### config.mk
export PLATFORM = asap7
export DESIGN_NAME = mesh_router_xy
export DESIGN_NICKNAME = d
export VERILOG_FILES = /design/src/rtl/mesh_router_xy.sv
export SDC_FILE = /design/constraint.sdc
export NUM_CORES = 1
export LEC_CHECK = 0
export ABC_AREA = 1
export BUFFER_PORTS_ARGS = -buffer_cell BUFx2_ASAP7_75t_R
export CAP_MARGIN = 0
export CORE_ASPECT_RATIO = 1.75
export CORE_MARGIN = 1.2
export CORE_UTILIZATION = 60
export CORNER = WC
export DETAILED_ROUTE_END_ITERATION = 10
export HOLD_SLACK_MARGIN = 8.0
export PLACE_DENSITY = 0.92
export SLEW_MARGIN = 0
export SYNTH_ARGS = -nofsm -noshare
export SYNTH_HDL_FRONTEND = slang
export SYNTH_SLANG_ARGS = --single-unit
### constraint.sdc
# times in ps, capacitances in fF
create_clock -name clk -period 2940 [get_ports clk]
set_input_delay 147 -clock clk [delete_from_list [all_inputs] [get_ports clk]]
set_output_delay 147 -clock clk [all_outputs]
set_load 1 [all_outputs]
### src/rtl/mesh_router_xy.sv
// mesh_router_xy: 5-port XY mesh router node with per-input FIFOs and round-robin output arbitration.
// Define MESH_ROUTER_DROP_CNT_EN to add the saturating drop_cnt output.
module mesh_router_xy #(
  parameter int unsigned WIDTH = 16,
  parameter int unsigned ROWS  = 2,
  parameter int unsigned COLS  = 3,
  parameter int unsigned X_ID  = 0,
  parameter int unsigned Y_ID  = 0,
  parameter int unsigned DEPTH = 4
) (
  input  logic               clk,
  input  logic               reset,
  input  logic [5*WIDTH-1:0] in_data,
  input  logic [4:0]         in_valid,
  output logic [4:0]         in_ready,
  output logic [5*WIDTH-1:0] out_data,
  output logic [4:0]         out_valid,
  input  logic [4:0]         out_ready
`ifdef MESH_ROUTER_DROP_CNT_EN
  ,
  output logic [15:0]        drop_cnt
`endif
);
  localparam int unsigned NP = 5;
  localparam int unsigned XW = (COLS > 1) ? $clog2(COLS) : 1;
  localparam int unsigned YW = (ROWS > 1) ? $clog2(ROWS) : 1;
  localparam int unsigned AW = $clog2(DEPTH);
  localparam int unsigned CW = AW + 1;

  logic [WIDTH-1:0]   mem_q [NP][DEPTH];
  logic [WIDTH-1:0]   mem_d [NP][DEPTH];
  logic [AW-1:0]      wr_q [NP];
  logic [AW-1:0]      wr_d [NP];
  logic [AW-1:0]      rd_q [NP];
  logic [AW-1:0]      rd_d [NP];
  logic [CW-1:0]      cnt_q [NP];
  logic [CW-1:0]      cnt_d [NP];
  logic [2:0]         last_q [NP];
  logic [2:0]         last_d [NP];
  logic [5*WIDTH-1:0] out_data_q, out_data_d;
  logic [4:0]         out_valid_q, out_valid_d;

  logic [WIDTH-1:0]   head [NP];
  logic [2:0]         route [NP];
  logic [2:0]         gnt_src [NP];
  logic [4:0]         req, drop, push, pop, granted, free, gnt_vld;
  logic [3:0]         cand_sum;
  logic [XW-1:0]      dx;
  logic [YW-1:0]      dy;

  // Head decode: XY route, out-of-mesh heads are discarded instead of requesting.
  always_comb begin
    dx = '0;
    dy = '0;
    for (int i = 0; i < NP; i++) begin
      head[i]     = mem_q[i][rd_q[i]];
      dx          = head[i][XW-1:0];
      dy          = head[i][XW+YW-1:XW];
      in_ready[i] = (cnt_q[i] != CW'(DEPTH)) && !reset;
      push[i]     = in_valid[i] && in_ready[i];
      drop[i]     = (cnt_q[i] != '0) && ((32'(dx) >= COLS) || (32'(dy) >= ROWS));
      req[i]      = (cnt_q[i] != '0) && !drop[i];
      if (32'(dx) > X_ID)      route[i] = 3'd3;
      else if (32'(dx) < X_ID) route[i] = 3'd4;
      else if (32'(dy) > Y_ID) route[i] = 3'd1;
      else if (32'(dy) < Y_ID) route[i] = 3'd2;
      else                     route[i] = 3'd0;
    end
  end

  // Per-output round robin, search starting one past the last winner.
  always_comb begin
    gnt_vld  = '0;
    granted  = '0;
    free     = '0;
    cand_sum = '0;
    for (int o = 0; o < NP; o++) begin
      gnt_src[o] = '0;
      last_d[o]  = last_q[o];
      free[o]    = !out_valid_q[o] || out_ready[o];
      for (int k = 1; k <= NP; k++) begin
        cand_sum = 4'(last_q[o]) + 4'(k);
        if (cand_sum >= 4'(NP)) cand_sum = cand_sum - 4'(NP);
        if (free[o] && !gnt_vld[o] && req[cand_sum[2:0]] && (route[cand_sum[2:0]] == 3'(o))) begin
          gnt_vld[o] = 1'b1;
          gnt_src[o] = cand_sum[2:0];
        end
      end
      if (gnt_vld[o]) begin
        last_d[o]           = gnt_src[o];
        granted[gnt_src[o]] = 1'b1;
      end
    end
  end

  assign pop = drop | granted;

  always_comb begin
    mem_d = mem_q;
    for (int i = 0; i < NP; i++) begin
      wr_d[i]  = wr_q[i];
      rd_d[i]  = rd_q[i];
      cnt_d[i] = cnt_q[i] + CW'(push[i]) - CW'(pop[i]);
      if (push[i]) begin
        mem_d[i][wr_q[i]] = in_data[i*WIDTH +: WIDTH];
        wr_d[i]           = wr_q[i] + AW'(1);
      end
      if (pop[i]) rd_d[i] = rd_q[i] + AW'(1);
    end
  end

  // Output register: holds until accepted, reloads on the accepting edge.
  always_comb begin
    out_data_d  = out_data_q;
    out_valid_d = out_valid_q & ~out_ready;
    for (int o = 0; o < NP; o++) begin
      if (gnt_vld[o]) begin
        out_valid_d[o]                = 1'b1;
        out_data_d[o*WIDTH +: WIDTH]  = head[gnt_src[o]];
      end
    end
  end

  always_ff @(posedge clk or posedge reset) begin
    if (reset) begin
      for (int i = 0; i < NP; i++) begin
        wr_q[i]   <= '0;
        rd_q[i]   <= '0;
        cnt_q[i]  <= '0;
        last_q[i] <= 3'd4;
      end
      out_data_q  <= '0;
      out_valid_q <= '0;
    end else begin
      for (int i = 0; i < NP; i++) begin
        wr_q[i]   <= wr_d[i];
        rd_q[i]   <= rd_d[i];
        cnt_q[i]  <= cnt_d[i];
        last_q[i] <= last_d[i];
      end
      out_data_q  <= out_data_d;
      out_valid_q <= out_valid_d;
    end
  end

  always_ff @(posedge clk) begin
    mem_q <= mem_d;
  end

  assign out_data  = out_data_q;
  assign out_valid = out_valid_q;

`ifdef MESH_ROUTER_DROP_CNT_EN
  logic [15:0] drop_cnt_q, drop_cnt_d;
  logic [2:0]  ndrop;
  logic [16:0] drop_sum;

  always_comb begin
    ndrop = '0;
    for (int i = 0; i < NP; i++) ndrop = ndrop + 3'(drop[i]);
    drop_sum   = 17'(drop_cnt_q) + 17'(ndrop);
    drop_cnt_d = drop_sum[16] ? 16'hFFFF : drop_sum[15:0];
  end

  always_ff @(posedge clk or posedge reset) begin
    if (reset) drop_cnt_q <= '0;
    else       drop_cnt_q <= drop_cnt_d;
  end

  assign drop_cnt = drop_cnt_q;
`endif
endmodule

==> out/results.tsv, run 1 <==
metric	value	unit
Skew-Pair Late Insertion Delay	141	ps
grt ovf	0	
Routability Congestion	0.635	
Yosys cell types	43	
postcts setup bufs	0	
core area	583	sq um
DRC	0	
Tcrit/Tclk final	0.469	
largest net degree at the start of global routing	52	
post-synth top area share	0.263	
Layout fillers	2737	
cells resized by post-CTS repair	0	
Area growth syn-to-layout	5.80	%
Arr. time, crit path	1479	ps
CTS H-tree lvls	1	
CTS tree	done	
startpoint types	register	
Setup TNS Final	0	ps
Setup crit end kind	register	
row count	118	
Starting Density	0.608	
GRT Util Overall	0.134	
worst-margin pin slew	252	ps
area leader, netlist	DFFHQNx1	
post-route ant nets	0	
Inst Count DP	3190	
min Tclk post-route	1379	ps
vias	25500	
diodes inserted	0	
worst-path fanout max	33	
asr flop ratio synth	0.233	
Mapped Cells	2837	
Core Util, Final	0.643	
final WL	8230	um
max-cap check violation count	0	
layout cell share with drive strength beyond 1	0.168	
register bit total from synthesis	417	
WL per Instance	2.55	um
CTS root buffer	BUFx8	
Die Height	34.6	um
Die ar.	718	sq um
Max clock buf depth	3	
clock sinks	417	
Fin Clk Skew	17.2	ps
Final nets	3074	
num ports	182	
RSZ-0062 raised after global routing	no	
crit path kind	reg -> reg	
Synth Flop Type	DFFHQNx1	
Clock Pin Slew Worst Setup and Hold Paths	29	ps
status	complete, no violations	
commonest non-fill, non-tap cell in the layout	AO21x1	
Avg Inst Size Synth	0.125	sq um
wire length on M3	4280	um
commonest cells after routing, fill and taps aside	619 x AO21x1, 496 x NOR2x1, 320 x DFFHQNx1, 193 x INVx1, 186 x BUFx2	
Post-DP HPWL	6250	um
via/cell ratio	7.88	
Slew Viols, Final	0	
sequential fraction of the synthesis area	0.367	
Worst EP required	3040	ps
Top Metal Used	M6	
setup violators final	0	
final hold vios	0	
M4 wire length	957	um
initial drt markers	691	
first-pass GRT wire length	12600	um
Cell Count, Final, Fillers Out	3230	
drt first pass iters	5	
post-route M2 wirelength	2400	um
Synth Cell Area	355	sq um
vias in the first global route	23800	
chip width	20.8	um
Worst Hold Class	in -> reg	
Max-slew headroom	0.213	
Synth area leaders	DFFHQNx1 26%, AO21x1 15%, NOR2x1 12%	
cts hold-fix bufs	0	
CTS Buf Count	22	
number of I/O port buffers	149	
YS warnings	1	
f_max	0.725	GHz
stage by stage:
stage / hold slack, ps / setup slack, ps / area [sq um]
2_1_floorplan: 78.2 / 1797 / 360
3_3_place_gp: 82.8 / 1640 / 365
3_5_place_dp: 82.5 / 1606 / 365
4_1_cts: 12.2 / 1595 / 375
5_1_grt: 10.2 / 1531 / 375
6_report: 14.6 / 1561 / 375
layout make-up:
type                    count  area, sq um  area share
multi-input cells        1997          198       0.528
well taps                 236         6.88      0.0183
repair buffers            186         13.6      0.0363
tie cells                 129         5.64      0.0150
clock buffers              27         8.21      0.0219
flip-flops and latches    417          130       0.347
clock inverters            13         1.91     0.00509
inverters                 225         10.7      0.0285
cells in the mapped netlist (2+ instances only):
| cell type | count |
|---|---|
| AND3x1 | 65 |
| NOR2x2 | 32 |
| AO22x1 | 23 |
| OAI21x1 | 146 |
| XOR2x2 | 31 |
| AND2x4 | 2 |
| AND2x2 | 46 |
| AO221x1 | 3 |
| INVx4 | 5 |
| OA22x2 | 9 |
| BUFx3 | 12 |
| OA211x2 | 6 |
| NAND3x2 | 4 |
| NOR3x1 | 19 |
| DFFHQNx1 | 320 |
| BUFx6f | 7 |
| INVx6 | 2 |
| AOI21x1 | 96 |
| NAND3x1 | 21 |
| AO21x1 | 619 |
| AOI211x1 | 13 |
| BUFx12f | 3 |
| INVx3 | 7 |
| NOR2x1 | 496 |
| DFFASRHQNx1 | 97 |
| BUFx4f | 2 |
| NAND2x1 | 185 |
| XNOR2x2 | 4 |
| FAx1 | 4 |
| OA21x2 | 96 |
| AOI22x1 | 28 |
| INVx1 | 194 |
| OR3x1 | 22 |
| INVx2 | 17 |
| OR2x2 | 3 |
| BUFx2 | 171 |
| OAI22x1 | 10 |
| NAND2x2 | 12 |
path summary, 6_finish.rpt:
kind	startpoint	end	slack [ps]	depth (start not counted)
worst min-delay path	out_ready[4]	out_valid[4]	15	2
worst max-delay path	rd_q[7]	cnt_q[14]	1561	24
worst max register to register	rd_q[7]	cnt_q[14]	1561	24
worst min register to register	out_data[18]	out_data[18]	83	1
min in group asynchronous	reset	out_valid[2]	50	2
max in group asynchronous	reset	last_q[14]	2642	3
flip-flops by register name, summed over array words and instances (netlist names):
register and flops:
rd_q 10, cnt_q 15, wr_q 10, last_q 9, out_data 48, out_valid 5, mem_q 320
cell families (layout without fill, tap and decap cells):
kind of cell,Yosys count,after routing,synth area share
flip-flops,417,417,0.367
XOR/XNOR,35,35,0.0158
buffers and inverters,421,451,0.0742
AND/OR/NAND/NOR,908,908,0.243
adder cells (fa/ha/maj),4,4,0.00230
other,2,129,0.000247
AO/OA/AOI/OAI,1050,1050,0.298
worst max-delay path, cell delays in order (launching register included):
cell	delay [ps]
DFFASRHQNx1	88
BUFx2	98
INVx3	109
NOR2x1	58
NOR2x1	29
NOR2x1	42
AOI21x1	54
NAND2x1	29
OAI21x1	19
AOI21x1	23
AOI21x1	72
NAND2x2	41
NAND3x2	45
NOR2x2	72
AND3x1	51
NOR2x2	48
BUFx2	121
INVx2	36
NOR2x1	35
AOI21x1	37
NAND3x1	30
AOI21x1	33
FAx1	45
XOR2x2	51
XOR2x2	48
layer usage:
metal,vias up,GRT usage
M7,-,0
M6,0,0
M5,2,0.0628
M4,320,0.0328
M3,1952,0.295
M2,13700,0.263
M1,9522,-
Power of run 1 is left out: the tool's default activity adds up to more than one toggle a clock period on the data nets, which glitch-free logic cannot reach.
==> inputs of run 2 (changes only) <==
CORE_UTILIZATION = 55   (was 60)
PLACE_DENSITY = 0.89   (was 0.92)
clock period = 1190 ps   (was 2940 ps; I/O delays follow)
==> run 2 against run 1 <==
Critical path depth fell by 1. Clock-buffer cell count rose by 3. Worst setup slack worse by 1500 ps. Final area is 4.0% higher. Register-to-register slack worse by 1500 ps. Critical path type unchanged. Utilization is 2.9 points lower. Maximum frequency is 22% higher. Non-clock buffer count increased by 223.
==> out/results.tsv, run 2 (synthesis results as in run 1) <==
metric	value	unit
status	complete, no violations	
Clock Pin Slew Worst Setup and Hold Paths	29	ps
Worst EP required	1290	ps
chip width	21.6	um
layout cell share with drive strength beyond 1	0.226	
f_max	0.882	GHz
Routability Congestion	0.652	
first-pass GRT wire length	12500	um
Post-DP HPWL	6170	um
final WL	8210	um
Die ar.	777	sq um
Arr. time, crit path	1233	ps
commonest cells after routing, fill and taps aside	619 x AO21x1, 496 x NOR2x1, 406 x BUFx2, 320 x DFFHQNx1, 193 x INVx1	
CTS root buffer	BUFx8	
CTS Buf Count	21	
min Tclk post-route	1134	ps
Starting Density	0.559	
grt ovf	0	
worst-path fanout max	33	
drt first pass iters	6	
Die Height	36.0	um
Final nets	3296	
startpoint types	register	
Fin Clk Skew	17.8	ps
diodes inserted	0	
commonest non-fill, non-tap cell in the layout	AO21x1	
clock sinks	417	
cts hold-fix bufs	185	
largest net degree at the start of global routing	48	
max-cap check violation count	0	
Largest register FFs	320	
WHS	13.0	ps
Skew-Pair Late Insertion Delay	139	ps
num ports	182	
Setup crit end kind	register	
via/cell ratio	7.51	
postcts setup bufs	0	
post-route ant nets	0	
number of I/O port buffers	149	
final hold vios	0	
WL per Instance	2.37	um
core area	635	sq um
Setup TNS Final	0	ps
Top reg by flops	mem_q	
cells resized by post-CTS repair	0	
Max clock buf depth	3	
DRC	0	
initial drt markers	630	
GRT Util Overall	0.125	
Area growth syn-to-layout	10.0	%
CTS H-tree lvls	1	
CTS tree	done	
setup violators final	0	
row count	123	
Inst Count DP	3224	
Tcrit/Tclk final	0.953	
worst-margin pin slew	241	ps
vias in the first global route	24000	
Max-slew headroom	0.246	
Cell Count, Final, Fillers Out	3461	
Worst Hold Class	in -> async	
RSZ-0062 raised after global routing	no	
crit path kind	reg -> reg	
Slew Viols, Final	0	
vias	26000	
run 2: layout make-up:
type	instances	area, sq um
clock buffers	30	7.39
well taps	246	7.17
multi-input cells	1997	198
clock inverters	8	1.06
fillers	3064	245
inverters	225	10.7
flip-flops and latches	417	130
repair buffers	409	29.9
tie cells	129	5.64
run 2: final timing paths:
| check | from | end | slack (ps) | depth (start not counted) |
|---|---|---|---|---|
| max in group asynchronous | reset | last_q[11] | 792 | 6 |
| min in group clk | in_data[1] | mem_q[273] | 14 | 4 |
| max reg2reg | rd_q[5] | cnt_q[14] | 56 | 23 |
| min | reset | wr_q[2] | 13 | 4 |
| max | rd_q[5] | cnt_q[14] | 56 | 23 |
| min reg2reg | out_data[18] | out_data[18] | 83 | 1 |
run 2: critical path, cell delays in order (launching register included):
cell,delay [ps]
DFFASRHQNx1,105
BUFx3,88
OAI21x1,38
NOR2x2,29
NOR2x2,29
NOR2x1,54
NAND2x1,58
NAND2x1,34
AOI21x1,23
NOR2x1,21
OAI21x1,22
OAI22x1,70
NOR3x2,74
NAND3x2,56
INVx4,31
NOR2x2,55
NAND2x1,45
INVx1,25
NAND2x1,28
NAND3x1,31
AOI21x1,31
FAx1,45
XOR2x2,51
XOR2x2,48
run 2: per-layer routing:
| layer | up-vias | wire, um | track usage |
|---|---|---|---|
| M1 | 9964 | - | - |
| M2 | 13900 | 2480 | 0.262 |
| M3 | 1843 | 4340 | 0.276 |
| M4 | 237 | 953 | 0.0217 |
| M5 | 0 | 437 | 0.0426 |
| M6 | 0 | 0 | 0 |
| M7 | - | 0 | 0 |
run 2: per-stage QoR:
| step | setup WS, ps | utilization | area, sq um |
|---|---|---|---|
| after global placement | 97.4 | 0.578 | 367 |
| after floorplan | 134 | - | 360 |
| after detailed placement | 79.0 | 0.578 | 367 |
| after CTS | 70.5 | 0.613 | 389 |
| after global routing | 24.1 | 0.615 | 390 |
| final | 56.3 | 0.615 | 390 |
Power of run 2 is left out for the same reason.
